--- config.mk ---
export PLATFORM = asap7
export DESIGN_NAME = lift_call_scheduler
export DESIGN_NICKNAME = d
export VERILOG_FILES = /design/src/rtl/lift_call_scheduler.sv
export SDC_FILE = /design/constraint.sdc
export NUM_CORES = 1
export LEC_CHECK = 0
export BUFFER_PORTS_ARGS = -buffer_cell BUFx2_ASAP7_75t_R
export CAP_MARGIN = 30
export CORE_MARGIN = 1.5
export CORE_UTILIZATION = 50
export CORNER = BC
export DETAILED_ROUTE_END_ITERATION = 16
export GPL_ROUTABILITY_DRIVEN = 0
export MAX_ROUTING_LAYER = M5
export PLACE_DENSITY = 0.77
export SYNTH_ARGS = -nofsm -noshare
export SYNTH_HDL_FRONTEND = slang
export SYNTH_SLANG_ARGS = --single-unit
export TNS_END_PERCENT = 1
--- constraint.sdc ---
# times in ps, capacitances in fF
create_clock -name clk -period 255 [get_ports clk]
set_input_delay 51 -clock clk [delete_from_list [all_inputs] [get_ports clk]]
set_output_delay 51 -clock clk [all_outputs]
set_load 0.5 [all_outputs]
--- src/rtl/lift_call_scheduler.sv ---
// Collective (SCAN) scheduler for a single lift car: latches hall/cab calls into a
// pending bitmap and sequences the car through IDLE / MOVE / DOOR.
module lift_call_scheduler #(
  parameter int unsigned NUM_FLOORS  = 8,
  parameter int unsigned FLOOR_W     = 3,
  parameter int unsigned MOVE_CYCLES = 4,
  parameter int unsigned DOOR_CYCLES = 6
) (
  input  logic                  clk,
  input  logic                  rst_n,
  input  logic [FLOOR_W-1:0]    hall_call,
  input  logic [FLOOR_W-1:0]    cab_call,
  output logic [FLOOR_W-1:0]    floor_o,
  output logic                  dir_o,
  output logic                  moving_o,
  output logic                  door_open_o,
  output logic                  busy_o,
  output logic [NUM_FLOORS-1:0] pending_o
);

  localparam int unsigned CNT_MAX = (MOVE_CYCLES > DOOR_CYCLES) ? MOVE_CYCLES : DOOR_CYCLES;
  localparam int unsigned CNT_W   = $clog2(CNT_MAX + 1);
  localparam logic [CNT_W-1:0] MOVE_LOAD = CNT_W'(MOVE_CYCLES - 1);
  localparam logic [CNT_W-1:0] DOOR_LOAD = CNT_W'(DOOR_CYCLES - 1);

  typedef enum logic [1:0] {IDLE, MOVE, DOOR} state_t;

  state_t                state, state_nxt;
  logic [CNT_W-1:0]      cnt, cnt_nxt;
  logic [FLOOR_W-1:0]    floor_nxt;
  logic                  dir_nxt;
  logic [NUM_FLOORS-1:0] pend_nxt, set_mask, clr_mask, here, arrive;
  logic                  above_any, below_any, ahead_any, behind_any, beyond_any;
  logic                  hall_here, cab_here;

  // One-hot bit for a floor number; zero for 0 or out-of-range values.
  function automatic logic [NUM_FLOORS-1:0] floor_bit(input logic [FLOOR_W-1:0] f);
    logic [NUM_FLOORS-1:0] m;
    m = '0;
    for (int unsigned i = 0; i < NUM_FLOORS; i++) m[i] = (32'(f) == i + 1);
    return m;
  endfunction

  function automatic logic [NUM_FLOORS-1:0] mask_above(input logic [FLOOR_W-1:0] f);
    logic [NUM_FLOORS-1:0] m;
    m = '0;
    for (int unsigned i = 0; i < NUM_FLOORS; i++) m[i] = (i + 1 > 32'(f));
    return m;
  endfunction

  function automatic logic [NUM_FLOORS-1:0] mask_below(input logic [FLOOR_W-1:0] f);
    logic [NUM_FLOORS-1:0] m;
    m = '0;
    for (int unsigned i = 0; i < NUM_FLOORS; i++) m[i] = (i + 1 < 32'(f));
    return m;
  endfunction

  always_comb begin
    here       = floor_bit(floor_o);
    above_any  = |(pending_o & mask_above(floor_o));
    below_any  = |(pending_o & mask_below(floor_o));
    ahead_any  = dir_o ? below_any : above_any;
    behind_any = dir_o ? above_any : below_any;
    // A call for the open-door floor extends the dwell instead of queueing a revisit.
    hall_here  = (state == DOOR) && (hall_call == floor_o);
    cab_here   = (state == DOOR) && (cab_call == floor_o);
    set_mask   = (hall_here ? '0 : floor_bit(hall_call)) | (cab_here ? '0 : floor_bit(cab_call));

    state_nxt  = state;
    floor_nxt  = floor_o;
    dir_nxt    = dir_o;
    cnt_nxt    = cnt;
    clr_mask   = '0;
    arrive     = '0;
    beyond_any = 1'b0;

    case (state)
      IDLE: begin
        if (|(pending_o & here)) begin
          state_nxt = DOOR;
          cnt_nxt   = DOOR_LOAD;
          clr_mask  = here;
        end else if (above_any || below_any) begin
          state_nxt = MOVE;
          cnt_nxt   = MOVE_LOAD;
          if (!ahead_any) dir_nxt = ~dir_o;
        end
      end
      MOVE: begin
        if (cnt != '0) begin
          cnt_nxt = cnt - 1'b1;
        end else begin
          floor_nxt  = dir_o ? floor_o - 1'b1 : floor_o + 1'b1;
          arrive     = floor_bit(floor_nxt);
          beyond_any = dir_o ? |(pending_o & mask_below(floor_nxt))
                             : |(pending_o & mask_above(floor_nxt));
          if (|(pending_o & arrive)) begin
            state_nxt = DOOR;
            cnt_nxt   = DOOR_LOAD;
            clr_mask  = arrive;
          end else if (beyond_any) begin
            cnt_nxt = MOVE_LOAD;
          end else begin
            state_nxt = IDLE;
          end
        end
      end
      DOOR: begin
        if (hall_here || cab_here) begin
          cnt_nxt = DOOR_LOAD;
        end else if (cnt != '0) begin
          cnt_nxt = cnt - 1'b1;
        end else if (ahead_any) begin
          state_nxt = MOVE;
          cnt_nxt   = MOVE_LOAD;
        end else if (behind_any) begin
          state_nxt = MOVE;
          cnt_nxt   = MOVE_LOAD;
          dir_nxt   = ~dir_o;
        end else if (|(pending_o & here)) begin
          cnt_nxt  = DOOR_LOAD;
          clr_mask = here;
        end else begin
          state_nxt = IDLE;
        end
      end
      default: state_nxt = IDLE;
    endcase

    // New calls win over the clear so a call landing on the arrival edge is kept.
    pend_nxt = (pending_o & ~clr_mask) | set_mask;
  end

  always_ff @(posedge clk or negedge rst_n) begin
    if (!rst_n) begin
      state       <= IDLE;
      floor_o     <= FLOOR_W'(1);
      dir_o       <= 1'b0;
      cnt         <= '0;
      pending_o   <= '0;
      moving_o    <= 1'b0;
      door_open_o <= 1'b0;
      busy_o      <= 1'b0;
    end else begin
      state       <= state_nxt;
      floor_o     <= floor_nxt;
      dir_o       <= dir_nxt;
      cnt         <= cnt_nxt;
      pending_o   <= pend_nxt;
      moving_o    <= (state_nxt == MOVE);
      door_open_o <= (state_nxt == DOOR);
      busy_o      <= (state_nxt != IDLE) || (|pend_nxt);
    end
  end

endmodule

## Word-level counts from Yosys, hierarchy flattened

Index checks and enable logic that the tools add are counted.

| storage, ports and cells | value |
|---|---|
| word-level logic and storage cells | 157 |
| input bits | 8 |
| output and inout port bits | 15 |
| flip-flop bits (word level) | 20 |

| operators by class | value |
|---|---|
| eq/ne operators | 44 |
| reduce and logical (&&, ||, !) cells | 20 |
| order comparisons | 26 |
| add/sub/neg operators | 3 |
| bitwise operators | 12 |
| mux-type cells | 44 |

Operators by type and width:

| kind | count |
|---|---|
| $mux W7 | 9 |
| $reduce_or A8 Y1 | 7 |
| $eq A3 B3 Y1 const B | 16 |
| $mux W3 | 11 |
| $and A8 B8 Y8 | 3 |
| $eq A3 B2 Y1 const B | 8 |
| $gt A3 B3 Y1 const A | 8 |
| $pmux W7 S3 | 1 |
| $mux W2 | 10 |
| $lt A3 B3 Y1 const A | 6 |
| $and A8 B6 Y8 | 2 |
| $and A8 B7 Y8 | 2 |
| $ne A2 B2 Y1 const B | 7 |
| $eq A3 B1 Y1 const B | 4 |
| $gt A2 B3 Y1 const A | 4 |
| $lt A2 B3 Y1 const A | 4 |
| $mux W1 | 10 |
| $pmux W3 S3 | 1 |
| $not A8 Y8 | 1 |
| $or A8 B7 Y8 | 1 |
| $reduce_and A8 Y1 | 1 |
| $or A7 B7 Y7 | 1 |
| $eq A3 B3 Y1 | 2 |
| $gt A1 B3 Y1 const A | 2 |
| other kinds (18) | 28 |

## Depth between registers and ports, before layout

Gate-level depths: netlist of the first run.

| logic depth | value |
|---|---|
| word-level depth | 14 |
| depth in mapped cells | 11 |

## Least setup slack after synthesis of the first run

OpenSTA, ideal clock, no wires.

| timing | value |
|---|---|
| path kind | register -> register |
| start | register floor_o[1] |
| end | register busy_o |
| buffers on the path | 1 |
| arrival time | 259.1 ps |
| cell stages (with the launch flop) | 10 |
| setup time | 6.0 ps |
| required time | 249.0 ps |
| period minus slack after synthesis | 265.1 ps |
| path slack | -10.1 ps |
| cells stage by stage | DFFASRHQNx1 > BUFx6f > XOR2x2 > OR4x1 > OA211x2 > AND3x1 > AO21x1 > OA221x2 > OR4x1 > OR4x1 |

| between the ends | value |
|---|---|
| word-level cells in the longest chain between the ends | 14 |
| elaborated cells on any way between the ends | 92 |

RTL lines:

| what | line | text |
|---|---|---|
| start: declaration | 13 | `output logic [FLOOR_W-1:0] floor_o,` |
| start signal: assignment | 146 | `floor_o <= floor_nxt;` |
| branches (longest 13 deep; another with $add A3 B1 Y3) | - |  |
| $logic_or A1 B1 Y1 (*) | 152 | `busy_o <= (state_nxt != IDLE) \|\| (\|pend_nxt);` |
| end signal: assignment | 152 |  |
| end: declaration | 17 | `output logic busy_o,` |

Mark *: on every way between the ends.
A chain may end at the register's enable or synchronous reset.

## Final worst setup path of the first run

| timing | value |
|---|---|
| start | register floor_o[1] |
| end | register busy_o |

| between the ends | value |
|---|---|
| word-level cells in the longest chain between the ends | 14 |
| elaborated cells on any way between the ends | 92 |

RTL lines:

| what | line | text |
|---|---|---|
| $lt A1 B3 Y1, or another cell as far along | 54 | `for (int unsigned i = 0; i < NUM_FLOORS; i++) m[i] = (i + 1 < 32'(f));` |
| $and A8 B6 Y8, or another cell as far along | 61 | `below_any = \|(pending_o & mask_below(floor_o));` |
| $reduce_or A8 Y1 (on tied branches) | - |  |
| $mux W1 or $mux W7 (tied branches) | 63, 79, 120 |  |
| $mux W7 | 116 | `end else if (behind_any) begin` |
| $mux W7 | 113 | `end else if (ahead_any) begin` |
| $mux W7 | 111 | `end else if (cnt != '0) begin` |
| $mux W7 | 109 | `if (hall_here \|\| cab_here) begin` |
| $pmux W7 S3 | 77 | `case (state)` |
| $not A8 Y8 | 131 | `pend_nxt = (pending_o & ~clr_mask) \| set_mask;` |
| $and A8 B8 Y8 | 131 |  |
| $or A8 B7 Y8 (*) | 131 |  |
| via pend_nxt[6] | 32 | `logic [NUM_FLOORS-1:0] pend_nxt, set_mask, clr_mask, here, arrive;` |
| $reduce_or A8 Y1 (*) | 152 |  |
| $logic_or A1 B1 Y1 (*) | 152 |  |

The timed path passes the listed nets; every way through them passes the cells marked *.

==> results of run 1 <==
==> power breakdown <==
part / total, mW / internal (mW) / switching [mW] / leakage [nW]
Clock: 0.0787 / 0.0424 / 0.0363 / 0.359
Sequential: 0.213 / 0.172 / 0.0406 / 2.11
Combinational: 1.53 / 0.810 / 0.719 / 24.8
Total: 1.82 / 1.02 / 0.796 / 27.3
==> how the worst max path moves through the flow <==
stage	start	end	slack, ps	depth (start not counted)
6_report	floor_o[1]	busy_o	-21	9
5_1_grt	floor_o[1]	busy_o	-25	9
4_1_cts	floor_o[2]	busy_o	-17	9
3_5_place_dp	floor_o[0]	busy_o	-18	9
3_3_place_gp	floor_o[0]	busy_o	-12	10
2_1_floorplan	floor_o[1]	busy_o	-4	9
==> sequential cells by signal, summed over array words and instances (netlist names) <==
register / count
door_open_o: 1
state: 1
busy_o: 1
pending_o: 7
floor_o: 3
dir_o: 1
cnt: 3
==> worst max-delay path, cell delays in order (launching register included) <==
cell	delay, ps
DFFASRHQNx1	52
BUFx6f	20
XNOR2x1	15
OR5x1	40
AND2x2	19
AO33x2	30
OR3x1	20
OA22x2	18
OR5x1	29
OR4x1	27
==> final cells by class <==
| cell class | count | area share, % |
|---|---|---|
| Clock buffer | 4 | 1.09 |
| Tap cell | 56 | 3.95 |
| Sequential cell | 17 | 15.6 |
| Tie cell | 18 | 1.91 |
| Timing Repair Buffer | 101 | 22.3 |
| Multi-Input combinational cell | 195 | 52.1 |
| Inverter | 27 | 3.00 |
==> placed cells by master, fill, tap and decap left out, types with 6 or more instances in the layout <==
cell / instances
AO21x1: 16
INVx1: 23
BUFx2: 24
AO33x2: 6
BUFx3: 68
NAND2x1: 22
AND3x1: 10
TIEHIx1: 17
OR4x1: 11
BUFx6f: 12
XNOR2x1: 6
OA211x2: 11
AO32x1: 7
AND2x2: 21
OA21x2: 13
NOR2x1: 6
OR2x2: 8
DFFASRHQNx1: 17
OR3x1: 12
==> cell families (layout without fill, tap and decap cells) <==
group / Yosys count / after routing / synth area share (%)
AOI/OAI and AO/OA: 80 / 80 / 32.1
DFF: 17 / 17 / 20.9
other: 2 / 18 / 0.284
buffers and inverters: 47 / 132 / 9.75
and+or+nand+nor: 106 / 106 / 31.9
xor gates and xnor gates: 9 / 9 / 4.97
==> through the flow <==
stage | cell area [um^2] | setup TNS (ps) | hold WS [ps] | util, %
floorplan | 31.6 | -3.63 | 25.2 | -
CTS | 41.3 | -34.7 | 20.5 | 69.8
global route | 41.3 | -74.0 | 19.7 | 69.8
detailed placement | 39.8 | -44.7 | 56.7 | 67.3
global placement | 39.8 | -30.1 | 56.4 | 67.3
finish | 41.3 | -56.4 | 19.7 | 69.8
==> layer usage <==
metal	share of wire, %	GRT usage (%)	vias up
M4	13	2.43	33
M7	0	-	-
M3	50	18.6	264
M1	-	-	1131
M2	33	19.1	1620
M5	3.2	2.03	0
M6	0	-	0
==> what timing repair did <==
item / 4_1_cts / 5_1_grt
hold buffers: 0 / 0
pin swaps: 5 / 2
cloned: 2 / 0
endpoints found under the hold margin: 0 / 0
setup buffers: 5 / 0
endpoints found under the setup margin: 5 / 5
gates resized for setup: 5 / 1
==> flow_metrics.py, run 1 <==
metrics = {
    "outcome": {
        "outcome": "complete, but fails checks",
        "violations": "setup timing",
    },
    "logic_synthesis": {
        "yosysTopAreaCell": "DFFASRHQNx1",
        "synthArstFlopShare_pct": 100,
        "synth_area_leaders": "DFFASRHQNx1, AND2x2, NAND2x1",
        "yosysSeqAreaShare_pct": 20.9,
        "yosysTopAreaCellShare_pct": 20.9,
        "ys.flop_type": "DFFASRHQNx1",
        "ys_warn_count": 1,
        "netlist_instances": 261,
        "synthMostInstantiatedCell": "INVx1",
        "synth_area_per_cell_um2": 0.118,
        "synth_common_cells": "INVx1, AND2x2, NAND2x1, AO21x1, DFFASRHQNx1",
        "ys_types": 42,
        "syn-cell-area_um2": 30.8,
        "ys_ff_latch": 17,
    },
    "timing": {
        "drv_slew": 0,
        "finalSetupViolCount": 5,
        "fin_crit_ps": 276,
        "tightest_slew_ps": 57.8,
        "grt_setup_unrepaired": "yes",
        "finalHoldViolCount": 0,
        "max_freq_mhz": 3620,
        "slew_headroom_pct": 81.9,
        "finalCritPeriodShare_pct": 108,
        "skew_ps": 2.91,
        "setup_ws_ps": -21.4,
    },
    "route": {
        "drc_errors": 0,
        "drt_iter0_drc": 120,
        "postRouteAntennaNets": 0,
        "totalWireLength_um": 856,
        "wl_m4_um": 110,
        "vias": 3048,
        "viasPerCell": 7.29,
        "firstDrtPassIters": 4,
        "wl_m3_um": 432,
        "m2Wirelength_um": 285,
        "avgRoutedWirePerCell_um": 2.05,
    },
    "clock_tree": {
        "htree_num_levels": 1,
        "clk_pin_slew_ps": 25,
        "clock-sinks": 17,
        "cts_root_buf": "BUFx2",
        "cts_buffers": 3,
        "cts_tree": "done",
        "clk_path_buf_depth": 2,
        "clk_latency_ps": 35,
    },
    "run": {
        "cap_violations": 0,
    },
    "power_and_ir_drop": {
        "leakage_nw": 27.3,
        "total_power_mw": 1.82,
        "max-vdd-ir-drop_mv": 9.31,
        "powerDensity_nw_per_um2": 44100,
    },
    "die": {
        "dieArea_um2": 118,
        "start_util_pct": 52.0,
        "die_w_um": 10.8,
        "num_rows": 28,
        "core_um2": 59.2,
        "dieHeight_um": 10.8,
        "ioPinCount": 23,
    },
    "place": {
        "io_buffers": 21,
        "hpwl_um": 657,
        "dp.cells": 407,
        "pre_cts_ws_ps": -18.1,
    },
    "final_layout": {
        "drive_gt1_share_pct": 50.8,
        "diodes": 0,
        "areaGrowthSynthToFinish_pct": 34.2,
        "multiInputGateArea_um2": 21.5,
        "nets": 371,
        "regArea_um2": 6.44,
        "nFillCells": 302,
        "finalNonFillerCells": 418,
    },
    "critical_path": {
        "cp_max_fo": 5,
        "start_kind": "register",
        "r2r-end": "busy_o",
        "worstPathRequired_ps": 287,
        "r2r_start": "floor_o[1]",
        "rr_worst_depth": 9,
        "cp_data_arrival_time_ps": 308,
        "rrSetupSlack_ps": -21,
        "endpoint_kind": "register",
        "worst-setup-path-type": "reg -> reg",
    },
    "grt": {
        "gr-total-overflow": 0,
        "groute.usage.overall_pct": 11.4,
        "grt_pass1_vias": 2836,
        "grt_max_degree": 18,
        "grt_pass1_wl_um": 1370,
    },
    "worst_hold_path": {
        "worstHoldPathType": "in -> async",
    },
}
Power figures use the tool's default switching activity.
==> run 2: changes to the inputs <==
--- a/config.mk
+++ b/config.mk
@@ -5,15 +5,16 @@
 export SDC_FILE = /design/constraint.sdc
 export NUM_CORES = 1
 export LEC_CHECK = 0
-export BUFFER_PORTS_ARGS = -buffer_cell BUFx2_ASAP7_75t_R
+export ABC_AREA = 1
 export CAP_MARGIN = 30
 export CORE_MARGIN = 1.5
 export CORE_UTILIZATION = 50
 export CORNER = BC
 export DETAILED_ROUTE_END_ITERATION = 16
+export DONT_BUFFER_PORTS = 1
 export GPL_ROUTABILITY_DRIVEN = 0
 export MAX_ROUTING_LAYER = M5
-export PLACE_DENSITY = 0.77
+export PLACE_DENSITY = 0.73
 export SYNTH_ARGS = -nofsm -noshare
 export SYNTH_HDL_FRONTEND = slang
 export SYNTH_SLANG_ARGS = --single-unit
==> run 2 against run 1 <==
Clock power down 31%. The flow still finishes with violations (setup timing). Non-clock buffer count down 29. Via count down 15%. Core utilization down 5.0 points. Critical path type unchanged. Synthesized area up 5.7%. Global-route usage down 1.7 points. Register-to-register slack worse by 7 ps.
==> flow_metrics.py, run 2 <==
metrics = {
    "clock_tree": {
        "cts_root_buf": "BUFx2",
        "htree_num_levels": 1,
        "clk_latency_ps": 33,
        "clock-sinks": 17,
        "cts_tree": "done",
        "clk_pin_slew_ps": 24,
        "cts_buffers": 3,
        "clk_path_buf_depth": 2,
    },
    "grt": {
        "grt_pass1_vias": 2457,
        "grt_max_degree": 18,
        "groute.usage.overall_pct": 9.72,
        "gr-total-overflow": 0,
        "grt_pass1_wl_um": 1180,
    },
    "timing": {
        "drv_slew": 0,
        "finalCritPeriodShare_pct": 111,
        "fin_crit_ps": 283,
        "finalSetupViolCount": 8,
        "holdWs_ps": 20.7,
        "setup_ws_ps": -28.1,
        "max_freq_mhz": 3530,
        "tightest_slew_ps": 60.1,
        "fin_setup_tns_ps": -149,
        "finalHoldViolCount": 0,
        "slew_headroom_pct": 81.2,
        "skew_ps": 2.77,
        "grt_setup_unrepaired": "yes",
    },
    "critical_path": {
        "worstPathRequired_ps": 275,
        "critPathMaxStageDelay_ps": 52,
        "start_kind": "register",
        "cp_num_cells": 15,
        "path_cells": "BUFx3 > BUFx3 > NOR3x1 > OAI21x1 > NAND2x2 > NAND2x2 > NOR2x1 > NOR2x2 > AOI21x1 > BUFx6f > NAND2x1 > AOI21x1 > NAND2x1 > NOR2x1 > NAND3x1",
        "crit_buf_inv": 3,
        "cp_max_fo": 7,
        "cp_slowest_cell": "DFFASRHQNx1",
        "critical_path.top_delay_family": "simple AND/OR/NAND/NOR gates",
        "rr_worst_depth": 15,
        "endpoint_kind": "register",
        "cp_data_arrival_time_ps": 303,
        "worst-setup-path-type": "reg -> reg",
    },
    "logic_synthesis": {
        "syn-cell-area_um2": 32.6,
        "yosys.area_share.simple_pct": 42.2,
        "yosysTopAreaCell": "DFFASRHQNx1",
        "ys_ff_latch": 17,
        "yosysSeqAreaShare_pct": 19.8,
        "ys_warn_count": 1,
        "yosysTopAreaCellShare_pct": 19.8,
        "synth_common_cells": "INVx1, NAND2x1, NOR2x1, AOI21x1, DFFASRHQNx1",
        "synthMostInstantiatedCell": "INVx1",
        "synthAdderAreaFrac_pct": 0,
        "ys_types": 33,
        "synthArstFlopShare_pct": 100,
        "synth_compound_area_share_pct": 21.5,
        "synth_area_per_cell_um2": 0.115,
        "ys.flop_type": "DFFASRHQNx1",
        "synth_comb_area_leader": "simple AND/OR/NAND/NOR gates",
        "synth-xor-area-share_pct": 5.51,
        "synth_area_leaders": "DFFASRHQNx1, NAND2x1, AOI21x1",
        "netlist_instances": 282,
    },
    "final_layout": {
        "diodes": 0,
        "final_util_pct": 64.8,
        "final_common_cell": "BUFx3",
        "finalNonFillerCells": 424,
        "drive_gt1_share_pct": 35.8,
        "largest_register_ffs": 7,
        "nets": 375,
        "largestRegisters": "pending_o (7), cnt (3), floor_o (3)",
        "fin_area_um2": 40.8,
        "final_cell_mix": "BUFx3, INVx1, NAND2x1",
        "areaGrowthSynthToFinish_pct": 25.3,
        "top_register": "pending_o",
    },
    "route": {
        "avgRoutedWirePerCell_um": 1.72,
        "drc_errors": 0,
        "totalWireLength_um": 728,
        "vias": 2600,
        "viasPerCell": 6.13,
        "firstDrtPassIters": 4,
        "drt_iter0_drc": 44,
        "postRouteAntennaNets": 0,
    },
    "power_and_ir_drop": {
        "p_switching_mw": 0.951,
        "max-vdd-ir-drop_mv": 8.95,
        "power.internal_mw": 0.918,
        "powerDensity_nw_per_um2": 45800,
        "seq_power_share_pct": 11.7,
        "power_switching_share_pct": 50.9,
        "clockPowerShare_pct": 2.9,
        "power.share.combinational_pct": 85.4,
        "total_power_mw": 1.87,
        "leakage_nw": 26.7,
    },
    "die": {
        "dieHeight_um": 11.1,
        "core_um2": 63.0,
        "dieArea_um2": 123,
        "die_w_um": 11.1,
        "ioPinCount": 23,
        "num_rows": 29,
        "start_util_pct": 51.7,
    },
    "place": {
        "pre_cts_ws_ps": -28.7,
        "placed_cell_area_um2": 39.8,
        "hpwl_um": 606,
        "dp.cells": 414,
        "io_buffers": 0,
    },
    "run": {
        "cap_violations": 0,
    },
    "outcome": {
        "outcome": "complete, but fails checks",
        "violations": "setup timing",
    },
    "worst_hold_path": {
        "worstHoldPathType": "in -> async",
    },
}
-- run 2: worst paths after layout --
path,start,end,slack (ps)
setup / recovery,floor_o[0],busy_o,-28
hold / removal,rst_n,floor_o[1],21
setup reg to reg,floor_o[0],busy_o,-28
max in group asynchronous,rst_n,floor_o[0],205
min in group clk,cab_call[2],pending_o[1],27
hold reg to reg,cnt[2],cnt[2],58
-- run 2: layout make-up --
cell class,count,area [um^2]
fill,349,22.2
clock buffer,4,0.292
multi-input combinational,205,22.5
tap,58,1.69
tie,18,0.787
timing repair buffer,72,6.75
sequential,17,6.44
inverter,50,2.32
-- run 2: layer usage --
metal  part of all wire, %  global-route usage [%]  vias to the layer above  wire length [um]
M3                      52                    16.9                      147               382
M6                       0                       -                        0                 0
M7                       0                       -                        -                 0
M4                     8.4                    1.14                       18                61
M5                     3.0                    1.72                        0                22
M1                       -                       -                     1049                 -
M2                      36                    16.0                     1386               261
-- run 2: timing repair --
item	CTS	global route
endpoints found under the setup margin	8	12
hold endpoints to repair	17	0
setup buffers	5	0
pin swaps	7	1
resized for setup	2	0
hold buffers	1	0
-- run 2: cells by family after synthesis --
logic type | count (synthesis)
buffers and inverters | 58
other | 2
DFF | 17
AOI/OAI and AO/OA | 63
and+or+nand+nor | 131
xor gates and xnor gates | 11
-- run 2: power groups by stage --
stage               combinational, mW  sequential [mW]  clock (mW)
floorplan                        1.17            0.217           0
global placement                 1.54            0.220           0
detailed placement               1.54            0.222           0
CTS                              1.60            0.219      0.0555
global route                     1.66            0.223      0.0588
finish                           1.60            0.219      0.0542
==> run 3: changes to the inputs <==
==> constraint.sdc (replaced) <==
# times in ps, capacitances in fF
create_clock -name clk -period 255 [get_ports clk]
set_input_delay 51 -clock clk [delete_from_list [all_inputs] [get_ports clk]]
set_output_delay 51 -clock clk [all_outputs]
set_load 2 [all_outputs]
==> run 3 against run 2 <==
The flow still finishes with violations (setup timing). Wire length unchanged. Via count up 0.23%. Sequential cell count unchanged. Clock power up 2%. Global-route usage down 0.10 points. Largest cell class unchanged. Largest power group unchanged.
==> flow_metrics.py, run 3 (synthesis results as in run 2) <==
metrics = {
    "grt": {
        "gr-total-overflow": 0,
        "grt_pass1_wl_um": 1180,
        "grt_pass1_vias": 2514,
        "groute.usage.overall_pct": 9.62,
        "grt_max_degree": 18,
    },
    "outcome": {
        "outcome": "complete, but fails checks",
        "violations": "setup timing",
    },
    "critical_path": {
        "crit_top_cell": "NOR2x1",
        "endpoint_kind": "register",
        "cp_slowest_cell": "DFFASRHQNx1",
        "rrSetupSlack_ps": -24,
        "critPathMaxStageDelay_ps": 50,
        "worst-setup-path-type": "reg -> reg",
        "worstPathRequired_ps": 277,
        "path_cells": "BUFx6f > XNOR2x1 > NAND2x2 > AOI21x1 > INVx1 > NOR2x1 > NOR2x1 > NOR2x1 > NAND3x1 > AOI21x1 > OAI21x1 > BUFx3 > OAI22x1 > NAND2x2",
        "start_kind": "register",
        "cp_max_fo": 8,
        "cp_data_arrival_time_ps": 301,
    },
    "place": {
        "dp.cells": 418,
        "io_buffers": 0,
        "hpwl_um": 621,
    },
    "die": {
        "ioPinCount": 23,
        "core_um2": 63.0,
        "dieArea_um2": 123,
        "start_util_pct": 51.7,
        "num_rows": 29,
        "dieHeight_um": 11.1,
        "die_w_um": 11.1,
    },
    "power_and_ir_drop": {
        "power.share.combinational_pct": 85.6,
        "max-vdd-ir-drop_mv": 8.50,
        "p_switching_mw": 0.988,
        "clockPowerShare_pct": 2.9,
        "power.internal_mw": 0.919,
        "power_switching_share_pct": 51.8,
        "leakage_nw": 27.1,
        "seq_power_share_pct": 11.5,
        "powerDensity_nw_per_um2": 46400,
    },
    "final_layout": {
        "top_register": "pending_o",
        "final_util_pct": 65.2,
        "drive_gt1_share_pct": 36.8,
        "multiInputGateArea_um2": 22.6,
        "final_cell_mix": "BUFx3, INVx1, NAND2x1",
        "largest_register_ffs": 7,
        "areaGrowthSynthToFinish_pct": 26.2,
        "regArea_um2": 6.44,
        "finalNonFillerCells": 425,
        "final_common_cell": "BUFx3",
        "nets": 376,
        "nFillCells": 350,
        "largestRegisters": "pending_o (7), cnt (3), floor_o (3)",
        "diodes": 0,
    },
    "route": {
        "avgRoutedWirePerCell_um": 1.71,
        "drc_errors": 0,
        "totalWireLength_um": 728,
        "postRouteAntennaNets": 0,
        "firstDrtPassIters": 4,
        "drt_iter0_drc": 39,
        "viasPerCell": 6.13,
        "vias": 2606,
    },
    "clock_tree": {
        "clk_pin_slew_ps": 26,
        "clk_path_buf_depth": 2,
        "clk_latency_ps": 35,
        "cts_tree": "done",
        "cts_buffers": 3,
        "htree_num_levels": 1,
        "cts_root_buf": "BUFx2",
        "clock-sinks": 17,
    },
    "timing": {
        "finalSetupViolCount": 8,
        "grt_setup_unrepaired": "yes",
        "slew_headroom_pct": 81.8,
        "setup_ws_ps": -24.2,
        "holdWs_ps": 17.7,
        "finalHoldViolCount": 0,
        "max_freq_mhz": 3580,
        "skew_ps": 3.21,
        "drv_slew": 0,
        "finalCritPeriodShare_pct": 109,
        "tightest_slew_ps": 58.1,
        "fin_crit_ps": 279,
    },
    "run": {
        "cap_violations": 0,
    },
    "worst_hold_path": {
        "worstHoldPathType": "in -> async",
    },
}
-- run 3: cell types whose count changed in the layout (fill, tap and decap cells not counted) --
| cell | delta |
|---|---|
| AO21x1 | -1 |
| AO21x2 | +1 |
| BUFx2 | -1 |
| BUFx3 | -1 |
| BUFx4f | +2 |
| INVx4 | +1 |
| NAND2x1 | -2 |
| NAND2x2 | +2 |
-- run 3: final timing paths --
kind / from / to / cells past startpoint
min in group clk: cab_call[2] / pending_o[1] / 3
setup reg to reg: floor_o[0] / cnt[1] / 14
hold / removal: rst_n / dir_o / 1
max in group asynchronous: rst_n / floor_o[0] / 1
setup / recovery: floor_o[0] / cnt[1] / 14
hold reg to reg: cnt[2] / cnt[2] / 3
-- run 3: cell type report --
type / instances / share of cell area [%]
clock buffers: 3 / 0.532
clock inverters: 1 / 0.213
inverters: 50 / 5.64
multi-input cells: 205 / 55.1
flip-flops and latches: 17 / 15.7
well taps: 58 / 4.12
tie cells: 18 / 1.92
repair buffers: 73 / 16.8
-- run 3: critical path: cells and delay by family, from the launching register on --
kind                   cells  cell delay (ps)
AND/OR/NAND/NOR            6               76
buffers and inverters      3               58
AO/OA/AOI/OAI              4               56
flip-flops                 1               50
XOR/XNOR                   1               22
-- run 3: stage by stage --
stage          worst slack [ps]  cell area (um^2)  total power, mW  TNS (ps)
2_1_floorplan             -33.2              33.3             1.41      -125
3_3_place_gp              -18.7              40.3             1.81     -78.9
3_5_place_dp              -23.0              40.3             1.82      -105
4_1_cts                   -22.1              41.1             1.91     -98.1
5_1_grt                   -31.6              41.1             1.97      -180
6_report                  -24.2              41.1             1.91      -116
-- run 3: power groups by stage --
stage	Sequential [mW]	Clock [mW]	Combinational (mW)
2_1_floorplan	0.217	0	1.19
3_3_place_gp	0.221	0	1.59
3_5_place_dp	0.223	0	1.60
4_1_cts	0.218	0.0560	1.64
5_1_grt	0.221	0.0592	1.69
6_report	0.218	0.0554	1.63
-- run 3: routing by layer --
metal | GRT usage (%) | vias up | wire, um
M1 | - | 1051 | -
M2 | 15.7 | 1397 | 262
M3 | 16.5 | 134 | 384
M4 | 1.34 | 24 | 50
M5 | 1.89 | 0 | 31
M6 | - | 0 | 0
M7 | - | - | 0
-- run 3: what timing repair did --
item                       in CTS  in global routing
setup buffers                   2                  0
gates resized for setup         5                  0
hold endpoints to repair       17                  0
pin swaps                       7                  0
setup endpoints to repair      11                 13
hold buffers                    1                  0
